**src/rtl/m_btn_reader_pkg.sv**
```systemverilog
// Shared definitions for the push-button reader: FSM encodings, board-clock
// default timing constants and a counter-width helper.
package m_btn_reader_pkg;

  typedef enum logic [1:0] {
    BTN_IDLE         = 2'd0,
    BTN_PRESS_WAIT   = 2'd1,
    BTN_HELD         = 2'd2,
    BTN_RELEASE_WAIT = 2'd3
  } btn_state_e;

  // 10 ms debounce and 1 s long-press at the 100 MHz clk_wiz output.
  localparam int BTN_DEBOUNCE_CYCLES_DEF = 1000000;
  localparam int BTN_LONG_CYCLES_DEF     = 100000000;

  // Width able to hold 0..n, never less than one bit.
  function automatic int btn_cnt_w(input int n);
    int w;
    w = $clog2(n + 1);
    return (w < 1) ? 1 : w;
  endfunction

endpackage

```
**src/rtl/m_sync2.sv**
```systemverilog
// Generic two-flop synchronizer for a single asynchronous input bit.
module m_sync2 (
  input  logic w_clk,
  input  logic w_rst_n,
  input  logic w_d,
  output logic w_q
);

  logic meta_q;
  logic sync_q;

  always_ff @(posedge w_clk or negedge w_rst_n) begin
    if (!w_rst_n) begin
      meta_q <= 1'b0;
      sync_q <= 1'b0;
    end else begin
      meta_q <= w_d;
      sync_q <= meta_q;
    end
  end

  assign w_q = sync_q;

endmodule

```
**src/rtl/m_btn_reader.sv**
```systemverilog
// Push-button reader: synchronize, debounce, press/release pulses and a
// wrapping press counter. Long-press pulse enabled by BTN_LONGPRESS_EN.
module m_btn_reader
  import m_btn_reader_pkg::*;
#(
  parameter int DEBOUNCE_CYCLES = BTN_DEBOUNCE_CYCLES_DEF,
  parameter int CNT_W           = 8,
  parameter int LONG_CYCLES     = BTN_LONG_CYCLES_DEF
) (
  input  logic             w_clk,
  input  logic             w_rst_n,
  input  logic             w_btn,
  output logic             w_level,
  output logic             w_press,
  output logic             w_release,
  output logic [CNT_W-1:0] w_count,
  output logic             w_long
);

  localparam int            CW      = btn_cnt_w(DEBOUNCE_CYCLES);
  localparam logic [CW-1:0] DB_LAST = CW'(DEBOUNCE_CYCLES - 1);

  if (DEBOUNCE_CYCLES < 1 || LONG_CYCLES < 1) begin : g_param_check
    $error("m_btn_reader: DEBOUNCE_CYCLES and LONG_CYCLES must be >= 1");
  end

  logic             s_btn;
  btn_state_e       state_q;
  logic [CW-1:0]    cnt_q;
  logic             level_q;
  logic             press_q;
  logic             release_q;
  logic [CNT_W-1:0] count_q;
  logic             press_accept;
  logic             release_accept;

  m_sync2 u_sync (
    .w_clk   (w_clk),
    .w_rst_n (w_rst_n),
    .w_d     (w_btn),
    .w_q     (s_btn)
  );

  assign press_accept   = (state_q == BTN_PRESS_WAIT)   &&  s_btn && (cnt_q == DB_LAST);
  assign release_accept = (state_q == BTN_RELEASE_WAIT) && !s_btn && (cnt_q == DB_LAST);

  // The stability counter only runs in the two WAIT states and is zeroed on
  // every transition, so IDLE and HELD always hold it at 0.
  always_ff @(posedge w_clk or negedge w_rst_n) begin
    if (!w_rst_n) begin
      state_q   <= BTN_IDLE;
      cnt_q     <= '0;
      level_q   <= 1'b0;
      press_q   <= 1'b0;
      release_q <= 1'b0;
      count_q   <= '0;
    end else begin
      press_q   <= 1'b0;
      release_q <= 1'b0;
      case (state_q)
        BTN_IDLE: begin
          if (s_btn) begin
            state_q <= BTN_PRESS_WAIT;
            cnt_q   <= '0;
          end
        end
        BTN_PRESS_WAIT: begin
          if (!s_btn) begin
            state_q <= BTN_IDLE;
            cnt_q   <= '0;
          end else if (press_accept) begin
            state_q <= BTN_HELD;
            cnt_q   <= '0;
            level_q <= 1'b1;
            press_q <= 1'b1;
            count_q <= count_q + 1'b1;
          end else begin
            cnt_q <= cnt_q + 1'b1;
          end
        end
        BTN_HELD: begin
          if (!s_btn) begin
            state_q <= BTN_RELEASE_WAIT;
            cnt_q   <= '0;
          end
        end
        BTN_RELEASE_WAIT: begin
          if (s_btn) begin
            state_q <= BTN_HELD;
            cnt_q   <= '0;
          end else if (release_accept) begin
            state_q   <= BTN_IDLE;
            cnt_q     <= '0;
            level_q   <= 1'b0;
            release_q <= 1'b1;
          end else begin
            cnt_q <= cnt_q + 1'b1;
          end
        end
        default: begin
          state_q <= BTN_IDLE;
          cnt_q   <= '0;
        end
      endcase
    end
  end

`ifdef BTN_LONGPRESS_EN
  localparam int            LW        = btn_cnt_w(LONG_CYCLES);
  localparam logic [LW-1:0] LONG_LAST = LW'(LONG_CYCLES - 1);
  localparam logic [LW-1:0] LONG_SAT  = LW'(LONG_CYCLES);

  logic [LW-1:0] long_cnt_q;
  logic          long_q;

  // Parking at LONG_SAT after firing keeps the pulse to one per hold; a
  // glitch back into HELD does not clear it, only a fresh accepted press does.
  always_ff @(posedge w_clk or negedge w_rst_n) begin
    if (!w_rst_n) begin
      long_cnt_q <= '0;
      long_q     <= 1'b0;
    end else begin
      long_q <= 1'b0;
      if (press_accept) begin
        long_cnt_q <= '0;
      end else if (state_q == BTN_HELD) begin
        if (long_cnt_q == LONG_LAST) begin
          long_q     <= 1'b1;
          long_cnt_q <= LONG_SAT;
        end else if (long_cnt_q != LONG_SAT) begin
          long_cnt_q <= long_cnt_q + 1'b1;
        end
      end
    end
  end

  assign w_long = long_q;
`else
  assign w_long = 1'b0;
`endif

  assign w_level   = level_q;
  assign w_press   = press_q;
  assign w_release = release_q;
  assign w_count   = count_q;

endmodule

```
**config.mk**
```make
export PLATFORM = asap7
export DESIGN_NAME = m_btn_reader
export DESIGN_NICKNAME = d
export VERILOG_FILES = /design/src/rtl/m_btn_reader_pkg.sv /design/src/rtl/m_sync2.sv /design/src/rtl/m_btn_reader.sv
export SDC_FILE = /design/constraint.sdc
export NUM_CORES = 1
export LEC_CHECK = 0
export ABC_CLOCK_PERIOD_IN_PS = 285
export BUFFER_PORTS_ARGS = -buffer_cell BUFx2_ASAP7_75t_R
export CAP_MARGIN = 20
export CORE_MARGIN = 0.5
export CORE_UTILIZATION = 45
export CORNER = BC
export CTS_BUF_LIST = BUFx4_ASAP7_75t_R
export CTS_CLUSTER_SIZE = 28
export DETAILED_ROUTE_END_ITERATION = 16
export PLACE_DENSITY = 0.62
export SYNTH_ARGS = -nofsm -noshare
export SYNTH_HDL_FRONTEND = slang
export SYNTH_HIERARCHICAL = 1
export SYNTH_MINIMUM_KEEP_SIZE = 0
export SYNTH_SLANG_ARGS = --single-unit
```
**constraint.sdc**
```tcl
# times in ps, capacitances in fF
create_clock -name w_clk -period 285 [get_ports w_clk]
set_clock_uncertainty 15 [all_clocks]
set_input_delay 0 -clock w_clk [delete_from_list [all_inputs] [get_ports w_clk]]
set_output_delay 0 -clock w_clk [all_outputs]
set_load 2 [all_outputs]
```
Yosys cells after proc, flatten, opt, wreduce, memory -nomap -nowiden
Index checks and enable logic that the tools add are counted.
{"block": "word_totals", "regBits": 35, "input_bits": 3, "output_inout_bits": 12, "word_cells": 58}
{"block": "op_classes", "add_sub_neg": 2, "n_eq_ne": 12, "n_mux": 25, "reduce_logical": 11}
{"op": "$mux W20", "n": 6}
{"op": "$pmux W20 S4", "n": 1}
{"op": "$add A20 B1 Y20 const B", "n": 1}
{"op": "$eq A20 B20 Y1 const B", "n": 1}
{"op": "$mux W2", "n": 6}
{"op": "$mux W1", "n": 10}
{"op": "$add A8 B1 Y8 const B", "n": 1}
{"op": "$ne A2 B2 Y1 const B", "n": 4}
{"op": "$pmux W2 S4", "n": 1}
{"op": "$reduce_and A5 Y1", "n": 1}
{"op": "$eq A2 B2 Y1 const B", "n": 2}
{"op": "$logic_and A1 B1 Y1", "n": 4}
{"op": "$ne A2 B1 Y1 const B", "n": 2}
{"op": "$reduce_and A4 Y1", "n": 1}
{"op": "$ne A3 B2 Y1 const B", "n": 1}
{"op": "$ne A3 B3 Y1 const B", "n": 1}
{"op": "$reduce_and A3 Y1", "n": 1}
{"op": "$eq A2 B1 Y1 const B", "n": 1}
{"op": "$logic_not A2 Y1", "n": 1}
{"op": "$pmux W1 S2", "n": 1}
{"op": "$reduce_and A2 Y1", "n": 1}
{"op": "$reduce_bool A2 Y1", "n": 1}
{"op": "$logic_not A1 Y1", "n": 1}

Depth between registers and ports, before layout
Gate-level depths: netlist (run 1).
{"block": "logic_depth", "depth_word": 6, "depth_mapped": 7, "mapped_depth_nobuf": 6}

Hierarchy
The synthesis (run 1) kept the hierarchy.
{"module": "m_btn_reader", "instances": 1, "cells_each": 209, "area_each_um2": 28.591, "seq_area_each_um2": 12.510}
{"module": "m_sync2", "instances": 1, "cells_each": 5, "area_each_um2": 0.948, "seq_area_each_um2": 0.758}

Least setup slack after synthesis (run 1)
No wires, ideal clock.
{"block": "synth_timing", "path_kind": "flip-flop to flip-flop", "from": "register cnt_q[0]", "to": "register count_q[7], in the netlist w_count[7]", "setup_ps": 15.3, "arrival_time_ps": 207.9, "t_required_ps": 254.7, "setup_slack_ps": 46.8, "path_stages_with_launch": 7, "n_path_buf": 1, "synth_period_minus_slack_ps": 238.2, "cell_sequence": "DFFASRHQNx1 -> OR4x1 -> OR3x2 -> OR4x1 -> BUFx6f -> OR5x1 -> XNOR2x1"}
{"block": "synth_via", "elab_chain_len": 3}
{"element": "from (decl)", "line": "m_btn_reader.sv:29", "source": "logic [CW-1:0] cnt_q;"}
{"element": "from (signal assigned)", "line": "m_btn_reader.sv:78", "source": "cnt_q <= cnt_q + 1'b1;"}
{"element": "from (signal assigned)", "line": "m_btn_reader.sv:97", "source": "cnt_q <= cnt_q + 1'b1;"}
{"element": "$eq A20 B20 Y1", "line": "m_btn_reader.sv:44", "source": "assign press_accept = (state_q == BTN_PRESS_WAIT) && s_btn && (cnt_q == DB_LAST);"}
{"element": "$logic_and A1 B1 Y1", "line": "m_btn_reader.sv:44"}
{"element": "$reduce_and A3 Y1 (no source line)"}
{"element": "to (signal assigned)", "line": "m_btn_reader.sv:76", "source": "count_q <= count_q + 1'b1;"}
{"element": "to (decl)", "line": "m_btn_reader.sv:33", "source": "logic [CNT_W-1:0] count_q;"}
Every way passes these cells.
A chain may end at the register's enable or synchronous reset.

Worst setup path in the final report (run 1)
{"block": "layout_timing", "from": "register cnt_q[0]", "to": "register cnt_q[19]"}
{"block": "layout_via", "elab_chain_len": 5, "word_cells_on_any_way": 9, "classes_between": "1 x add/sub; 1 x eq/ne; 5 x mux; 2 x reduce/logical"}
{"element": "parallel branches: the longest is 4 deep, another holds $add A20 B1 Y20"}
{"element": "$pmux W20 S4 *", "line": "m_btn_reader.sv:60", "source": "case (state_q)"}
Mark *: on every way between the ends.

==> impl_metrics.py, run 1 <==
metrics = {
    "critical_path": {
        "critical_path_class": "flop to flop",
        "required_ps": 307,
        "regToRegSetupSlack_ps": 27,
        "start_kind": "flop",
        "crit_arrival_ps": 280,
        "r2r-start": "cnt_q[0]$_DFFE_PN0P_",
        "r2r_cells": 6,
        "worstSetupEndpointType": "flop",
        "startpoint": "cnt_q[0]$_DFFE_PN0P_",
        "critPathCapture": "cnt_q[19]$_DFFE_PN0P_",
        "r2r_end": "cnt_q[19]$_DFFE_PN0P_",
        "worstPathMaxFanout": 14,
    },
    "global_route": {
        "track_usage_pct": 8.26,
        "grt_max_degree": 36,
        "grt_pass1_vias": 1871,
        "grt_pass1_wl_um": 836,
        "overflow": 0,
    },
    "clock_tree": {
        "cts-root-buf": "BUFx4",
        "post_cts_resized": 0,
        "tritoncts": "done",
        "clkLatencyLatePin_ps": 42,
        "cts_buffer_depth": 2,
        "clkTransAtPathRegs_ps": 18,
        "h-tree-depth": 2,
        "cts_made_buffers": 5,
        "cts.sinks": 35,
    },
    "power_and_ir_drop": {
        "power_leakage_nw": 15.9,
        "ir_drop_v": 0.00178,
        "power_density_mw_per_mm2": 7330,
        "finalPower_uw": 254,
    },
    "routing": {
        "drtPass1Iterations": 2,
        "via_per_inst": 6.41,
        "wire_per_inst_um": 1.52,
        "num_vias": 2110,
        "ant_nets": 0,
        "drcViolationCount": 0,
        "drt-total-wl_um": 501,
        "drt_iter0_markers": 62,
    },
    "placement": {
        "gp_congestion": 0.551,
        "post_dp_cell_area_um2": 33.1,
        "port_buffers": 13,
        "hpwl_um": 352,
    },
    "outcome": {
        "outcome": "finished clean",
    },
    "timing": {
        "period_minus_slack_ps": 258,
        "slew_headroom_pct": 64.8,
        "slew_violations": 0,
        "worst_slew_pin_slew_ps": 113,
        "period_share_pct": 90.4,
        "setup_viol": 0,
        "rsz0062_at_grt": "no",
        "hold_violations": 0,
        "fmax_mhz": 3880,
        "setup_tns_ps": 0,
    },
    "yosys": {
        "ys_warn_count": 33,
        "netlist_area_um2": 29.5,
        "synth_area_per_cell_um2": 0.138,
        "synth-main-ff-cell": "DFFASRHQNx1",
        "synth_cell_type_count": 33,
        "synthCells": 214,
        "ys_seq_area_share_pct": 44.9,
        "async_flop_share_pct": 100,
        "ys_ff_latch": 35,
    },
    "die": {
        "die_y_um": 9.10,
        "io_pins": 15,
        "initial_utilization_pct": 46.9,
        "core-area_um2": 63.0,
        "dieWidth_um": 9.10,
        "num_rows": 29,
        "fp.dieArea_um2": 82.8,
    },
    "final_layout": {
        "areaGrowthSynthToFinish_pct": 17.2,
        "final_cell_mix": "INVx1 (37), DFFASRHQNx1 (35), TIEHIx1 (35)",
        "layout-drive-gt1-share_pct": 23.6,
        "design_area_um2": 34.6,
        "n_antenna_cell": 0,
        "fillers": 336,
        "final_common_cell": "INVx1",
        "regArea_um2": 13.3,
        "multi_input_area_um2": 13.4,
        "nNetsFinal": 273,
    },
    "min_path": {
        "hold_path.class": "input port to async pin",
    },
    "run": {
        "max_cap_viol_count": 0,
    },
}
==> routing by layer <==
metal  global-route usage [%]  up-vias  wire [um]
M7                          0        -          0
M6                          0        0          0
M5                       2.84        0         12
M4                       2.11       16         29
M3                       15.7       91        246
M2                       19.9     1185        212
M1                          -      818          -
==> cells in the mapped netlist, types with 3 or more instances <==
library cell / n / area share [%]
OA21x2: 4 / 1.4
AND2x2: 3 / 0.89
OR4x1: 12 / 4.1
OR2x2: 5 / 1.5
AO31x2: 3 / 2.4
OA211x2: 3 / 1.2
AND4x1: 11 / 3.8
NOR3x1: 3 / 1.6
NOR2x1: 14 / 4.1
BUFx2: 9 / 2.2
AO21x1: 10 / 3.0
DFFASRHQNx1: 35 / 45
OR5x1: 8 / 3.2
INVx1: 37 / 5.5
NAND2x1: 6 / 1.8
AO221x1: 4 / 2.0
AO32x1: 4 / 1.6
AND3x1: 6 / 1.8
OR3x1: 14 / 4.1
XNOR2x2: 4 / 2.2
==> worst max-delay path: stages (launching register included) <==
cell and delay [ps]:
DFFASRHQNx1 55, OR4x1 38, OR3x2 33, OR3x1 48, BUFx6f 27, AND3x1 13, AO32x1 23
==> per-stage QoR <==
step                      cells  setup slack, ps  hold slack [ps]  util, %
after detailed placement    311             32.3            -13.8     52.6
after CTS                   329             30.2             7.51     55.0
after floorplan             247             46.8            -31.9        -
after global placement      311             33.7            -13.9     52.6
final                       329             27.4             6.99     55.0
after global routing        329             20.7             9.85     55.0
==> repair_timing <==
item                      in CTS  in global routing
setup buffers                  0                  0
hold buffers                  10                  0
hold endpoints to repair      36                  0
==> worst min path at each step <==
stage	startpoint	to	depth (start not counted)
after floorplan	w_rst_n	cnt_q[0]$_DFFE_PN0P_	0
after global placement	w_btn	u_sync/meta_q$_DFF_PN0_	1
after detailed placement	w_btn	u_sync/meta_q$_DFF_PN0_	1
after CTS	w_rst_n	u_sync/meta_q$_DFF_PN0_	5
after global routing	w_rst_n	u_sync/meta_q$_DFF_PN0_	5
final	w_rst_n	u_sync/meta_q$_DFF_PN0_	5
==> power by group <==
group	switching, mW	total (mW)	internal, mW
combinational	0.0180	0.0270	0.00899
sequential	0.00236	0.109	0.106
clock	0.0647	0.118	0.0536
total	0.0850	0.254	0.169
==> area by class of cell <==
type                    count  area share, %
tie cells                  36           4.55
well taps                  58           4.88
multi-input cells         125           38.7
clock buffers               6           1.77
inverters                  39           5.09
flip-flops and latches     35           38.3
clock inverters             2          0.421
repair buffers             28           6.27
==> logic make-up after synthesis <==
logic type / Yosys count / share of synthesized area, %
simple gates: 85 / 28.0
buf+inv: 51 / 9.28
flops: 35 / 44.9
compound gates: 34 / 14.0
xor+xnor: 6 / 3.31
other cells: 3 / 0.444
==> flip-flops by register name, summed over array words and instances (netlist names) <==
signal	count
w_press	1
cnt_q	20
state_q	2
u_sync/w_q	1
w_release	1
w_count	8
u_sync/meta_q	1
w_level	1
No activity file was read; power rests on OpenSTA's default activity.
==> run 2, diff against run 1 <==
- ABC_CLOCK_PERIOD_IN_PS: 285 -> 300
- clock period: 285 -> 300 ps (I/O delays scaled with it)
==> impl_metrics.py, run 2 (synthesized netlist as in run 1, its figures left out) <==
metrics = {
    "die": {
        "fp.dieArea_um2": 82.8,
        "initial_utilization_pct": 46.9,
        "io_pins": 15,
        "num_rows": 29,
        "core-area_um2": 63.0,
        "dieWidth_um": 9.10,
        "die_y_um": 9.10,
    },
    "clock_tree": {
        "tritoncts": "done",
        "post_cts_resized": 0,
        "h-tree-depth": 2,
        "cts_made_buffers": 5,
        "clkLatencyLatePin_ps": 42,
        "cts.sinks": 35,
        "cts-root-buf": "BUFx4",
        "clkTransAtPathRegs_ps": 17,
        "cts_buffer_depth": 2,
    },
    "routing": {
        "via_per_inst": 6.38,
        "num_vias": 2091,
        "drt-total-wl_um": 489,
        "wire_per_inst_um": 1.49,
        "drcViolationCount": 0,
        "ant_nets": 0,
        "drt_iter0_markers": 44,
        "drtPass1Iterations": 4,
    },
    "global_route": {
        "grt_pass1_vias": 1869,
        "grt_max_degree": 36,
        "m3_usage_pct": 16.0,
        "grt_pass1_wl_um": 814,
        "m2_usage_pct": 18.4,
        "track_usage_pct": 8.02,
        "overflow": 0,
        "grt-busiest-layer": "M2",
        "use_m4_pct": 2.37,
    },
    "timing": {
        "worst_slew_pin_slew_ps": 110,
        "hold_violations": 0,
        "slew_violations": 0,
        "rsz0062_at_grt": "no",
        "setup_viol": 0,
        "fmax_mhz": 3800,
        "period_share_pct": 87.7,
        "slew_headroom_pct": 65.5,
        "setup_tns_ps": 0,
        "period_minus_slack_ps": 263,
    },
    "critical_path": {
        "worstSetupEndpointType": "flop",
        "r2r-start": "cnt_q[0]$_DFFE_PN0P_",
        "worstPathCellList": "OR4x1 > OR3x2 > OR3x1 > BUFx3 > AND4x1 > AO221x1",
        "max_stage_delay_ps": 54,
        "r2r_cells": 6,
        "worstPathMaxFanout": 15,
        "cp_slowest_cell": "DFFASRHQNx1",
        "crit_arrival_ps": 285,
        "regToRegSetupSlack_ps": 37,
        "required_ps": 322,
        "r2r_end": "cnt_q[12]$_DFFE_PN0P_",
        "critical_path_class": "flop to flop",
        "start_kind": "flop",
    },
    "final_layout": {
        "final_cell_mix": "INVx1 (37), DFFASRHQNx1 (35), TIEHIx1 (35)",
        "largest_reg_flops": 20,
        "n_antenna_cell": 0,
        "design_area_um2": 34.5,
        "largest_register": "cnt_q",
        "layout-drive-gt1-share_pct": 23.3,
        "areaGrowthSynthToFinish_pct": 16.7,
        "nNetsFinal": 272,
        "fillers": 349,
        "final_common_cell": "INVx1",
    },
    "placement": {
        "hpwl_um": 345,
        "gp_congestion": 0.538,
        "port_buffers": 13,
        "post_dp_cell_area_um2": 33.0,
    },
    "power_and_ir_drop": {
        "power_leakage_nw": 15.6,
        "power_density_mw_per_mm2": 6990,
        "finalPower_uw": 241,
        "ir_drop_v": 0.00259,
    },
    "run": {
        "max_cap_viol_count": 0,
    },
    "min_path": {
        "hold_path.class": "input port to async pin",
    },
    "outcome": {
        "outcome": "finished clean",
    },
}
[run 2: timing repair]
item | CTS | global route
setup buffers | 0 | 0
hold endpoints to repair | 36 | 0
setup endpoints to repair | 0 | 0
hold buffers | 10 | 0
[run 2: per-stage QoR]
step	hold slack [ps]	setup slack, ps	std cells	utilization [%]
after floorplan	-31.9	61.8	247	-
after global placement	-13.9	44.4	310	52.4
after detailed placement	-13.8	42.3	310	52.4
after CTS	8.34	39.2	328	54.7
after global routing	8.54	28.7	328	54.7
final	6.05	37.0	328	54.7
[run 2: area by class of cell]
type | count | area [um2] | share of cell area, %
flip-flops and latches | 35 | 13.3 | 38.5
clock buffers | 6 | 0.612 | 1.78
inverters | 39 | 1.76 | 5.12
clock inverters | 2 | 0.146 | 0.423
tie cells | 36 | 1.57 | 4.57
well taps | 58 | 1.69 | 4.90
repair buffers | 27 | 2.03 | 5.88
multi-input cells | 125 | 13.4 | 38.9
[run 2: routing by layer]
metal / part of all wire, % / wire, um / vias to the layer above
M7: 0 / 0 / -
M6: 0 / 0 / 0
M5: 1.8 / 9 / 0
M4: 7.4 / 36 / 10
M3: 52 / 253 / 100
M2: 39 / 191 / 1166
M1: - / - / 815
[run 2: critical path, delay by kind of cell (launching register included)]
| family | cells | cell delay, ps |
|---|---|---|
| AO/OA/AOI/OAI | 1 | 21 |
| flip-flops | 1 | 54 |
| AND/OR/NAND/NOR | 4 | 133 |
| buffers and inverters | 1 | 32 |
[run 2: how the worst max path moves through the flow]
stage / from / end / slack, ps / depth (start not counted)
after global placement: cnt_q[0]$_DFFE_PN0P_ / cnt_q[12]$_DFFE_PN0P_ / 44 / 6
after detailed placement: cnt_q[0]$_DFFE_PN0P_ / cnt_q[14]$_DFFE_PN0P_ / 42 / 6
after global routing: cnt_q[0]$_DFFE_PN0P_ / cnt_q[13]$_DFFE_PN0P_ / 29 / 6
after floorplan: cnt_q[0]$_DFFE_PN0P_ / w_count[7]$_DFFE_PN0P_ / 62 / 6
final: cnt_q[0]$_DFFE_PN0P_ / cnt_q[12]$_DFFE_PN0P_ / 37 / 6
after CTS: cnt_q[0]$_DFFE_PN0P_ / cnt_q[14]$_DFFE_PN0P_ / 39 / 6
[run 2: power breakdown]
part           switching [mW]  internal [mW]
Clock                  0.0610         0.0512
Combinational          0.0174        0.00856
Sequential            0.00169          0.101
==> run 3, diff against run 2 <==
- SYNTH_HIERARCHICAL: 1 -> default
- SYNTH_MINIMUM_KEEP_SIZE: 0 -> default
==> impl_metrics.py, run 3 <==
metrics = {
    "die": {
        "initial_utilization_pct": 46.4,
        "fp.dieArea_um2": 81.2,
        "io_pins": 15,
        "core-area_um2": 62.2,
        "num_rows": 29,
        "dieWidth_um": 9.01,
        "die_y_um": 9.01,
    },
    "routing": {
        "wire_per_inst_um": 1.60,
        "drcViolationCount": 0,
        "via_per_inst": 6.31,
        "ant_nets": 0,
        "drt_iter0_markers": 27,
        "drtPass1Iterations": 4,
        "num_vias": 1987,
        "drt-total-wl_um": 505,
    },
    "final_layout": {
        "layout.cells.non_filler": 315,
        "largest_reg_flops": 20,
        "n_antenna_cell": 0,
        "largest_register": "cnt_q",
        "areaGrowthSynthToFinish_pct": 17.5,
        "final_cell_mix": "DFFASRHQNx1 (35), TIEHIx1 (35), INVx1 (31)",
        "layout-drive-gt1-share_pct": 28.4,
        "fillers": 360,
        "nNetsFinal": 259,
        "postLayoutCoreUtil_pct": 54.6,
    },
    "clock_tree": {
        "cts_made_buffers": 5,
        "tritoncts": "done",
        "postCtsSetupBuffers": 0,
        "cts.sinks": 35,
        "clkTransAtPathRegs_ps": 18,
        "clkLatencyLatePin_ps": 42,
        "cts_buffer_depth": 2,
        "h-tree-depth": 2,
        "hold_buffers": 9,
        "post_cts_resized": 0,
        "cts-root-buf": "BUFx4",
    },
    "placement": {
        "hpwl_um": 353,
        "place_inst": 298,
        "dp_slack_ps": 57.0,
        "gp_congestion": 0.542,
        "port_buffers": 13,
    },
    "run": {
        "max_cap_viol_count": 0,
    },
    "timing": {
        "period_share_pct": 82.1,
        "slew_headroom_pct": 64.3,
        "worst_slew_pin_slew_ps": 114,
        "hold_violations": 1,
        "slew_violations": 0,
        "fmax_mhz": 4060,
        "worst_slack_ps": 53.8,
        "period_minus_slack_ps": 246,
        "rsz0062_at_grt": "no",
        "holdWs_ps": -0.517,
        "setup_viol": 0,
        "setup_tns_ps": 0,
    },
    "outcome": {
        "outcome": "finished, violations left",
        "violations": "hold timing",
    },
    "yosys": {
        "synthCells": 199,
        "synth_area_per_cell_um2": 0.145,
        "yosys.area.top_type": "DFFASRHQNx1",
        "ys_ff_latch": 35,
        "ys_top_cells_by_count": "DFFASRHQNx1 (35), INVx1 (31), OR3x1 (12)",
        "synth-main-ff-cell": "DFFASRHQNx1",
        "synth_cell_type_count": 31,
        "ys_seq_area_share_pct": 46.0,
        "ys_warn_count": 1,
        "yosys.area.top_type_share_pct": 46.0,
        "synth_most_common_cell": "DFFASRHQNx1",
        "synth_area_leaders": "DFFASRHQNx1 (46%), INVx1 (4.7%), XNOR2x2 (4.4%), OR4x1 (3.9%), OR3x1 (3.6%)",
        "async_flop_share_pct": 100,
        "netlist_area_um2": 28.9,
    },
    "critical_path": {
        "crit_arrival_ps": 259,
        "critical_path_class": "flop to flop",
        "worstSetupEndpointType": "flop",
        "r2r_end": "cnt_q[14]$_DFFE_PN0P_",
        "required_ps": 313,
        "worstPathMaxFanout": 9,
        "start_kind": "flop",
        "regToRegSetupSlack_ps": 54,
        "r2r-start": "cnt_q[2]$_DFFE_PN0P_",
        "r2r_cells": 5,
    },
    "global_route": {
        "grt_max_degree": 36,
        "overflow": 0,
        "grt_pass1_vias": 1838,
        "grt_pass1_wl_um": 858,
        "track_usage_pct": 8.54,
    },
    "power_and_ir_drop": {
        "power_density_mw_per_mm2": 7080,
        "ir_drop_v": 0.00249,
        "power_leakage_nw": 15.6,
    },
    "min_path": {
        "hold_end": "u_sync.meta_q$_DFF_PN0_",
        "worstHoldStart": "w_btn",
        "min_path_cells": 6,
        "hold_path.class": "input port to flop",
    },
}
==> run 3: cell count changes after synthesis, sizes merged, moves of 5 or more <==
cell	change
AO21	-5
INV	-8
AND4	-9
BUF	-6
OAI21	+5
==> run 3: final cells by class <==
class | count | area, um2 | area share (%)
Clock buffer | 7 | 0.714 | 2.11
Clock inverter | 1 | 0.0583 | 0.172
Inverter | 31 | 1.36 | 4.00
Multi-Input combinational cell | 125 | 13.6 | 40.2
Sequential cell | 35 | 13.3 | 39.1
Tap cell | 58 | 1.69 | 4.99
Tie cell | 36 | 1.57 | 4.64
Timing Repair Buffer | 22 | 1.60 | 4.73
==> run 3: how the worst max path moves through the flow <==
stage                                    start                     to  slack, ps  depth (start not counted)
after floorplan           cnt_q[2]$_DFFE_PN0P_  cnt_q[14]$_DFFE_PN0P_         62                          6
after global placement    cnt_q[2]$_DFFE_PN0P_  cnt_q[14]$_DFFE_PN0P_         59                          5
after detailed placement  cnt_q[2]$_DFFE_PN0P_  cnt_q[14]$_DFFE_PN0P_         57                          5
after CTS                 cnt_q[2]$_DFFE_PN0P_  cnt_q[14]$_DFFE_PN0P_         54                          5
after global routing      cnt_q[2]$_DFFE_PN0P_  cnt_q[14]$_DFFE_PN0P_         47                          5
final                     cnt_q[2]$_DFFE_PN0P_  cnt_q[14]$_DFFE_PN0P_         54                          5
==> run 3: metal layers <==
metal / vias to the layer above / share of wire [%] / global-route usage, % / wire [um]
M7: - / 0 / 0 / 0
M6: 0 / 0 / 0 / 0
M5: 0 / 2.4 / 2.56 / 12
M4: 19 / 5.0 / 2.30 / 25
M3: 73 / 50 / 16.2 / 250
M2: 1121 / 43 / 21.0 / 216
M1: 774 / - / - / -
==> run 3: metrics by stage <==
step                cell area, um2  power, mW
floorplan                     30.4      0.122
finish                        33.9      0.240
CTS                           33.9      0.242
global route                  33.9      0.249
global placement              32.5      0.126
detailed placement            32.5      0.126
==> run 3: cells by family (layout without fill, tap and decap cells) <==
group / after synthesis / in the layout / synth area share [%]
AO/OA/AOI/OAI: 36 / 36 / 14.8
AND/OR/NAND/NOR: 78 / 78 / 26.3
other: 2 / 36 / 0.303
buffers and inverters: 37 / 61 / 6.46
flip-flops: 35 / 35 / 46.0
XOR/XNOR: 11 / 11 / 6.11
==> run 3: worst max-delay path, cell delays in order (launching register included) <==
cell and delay, ps:
DFFASRHQNx1 54, OR4x2 43, OR3x1 40, OR5x1 39, XOR2x2 25, OA21x2 15
==> run 3: power breakdown <==
group	switching, mW	leakage, nW	internal [mW]
sequential	0.00253	3.55	0.101
combinational	0.0160	11.5	0.00635
clock	0.0576	0.565	0.0566
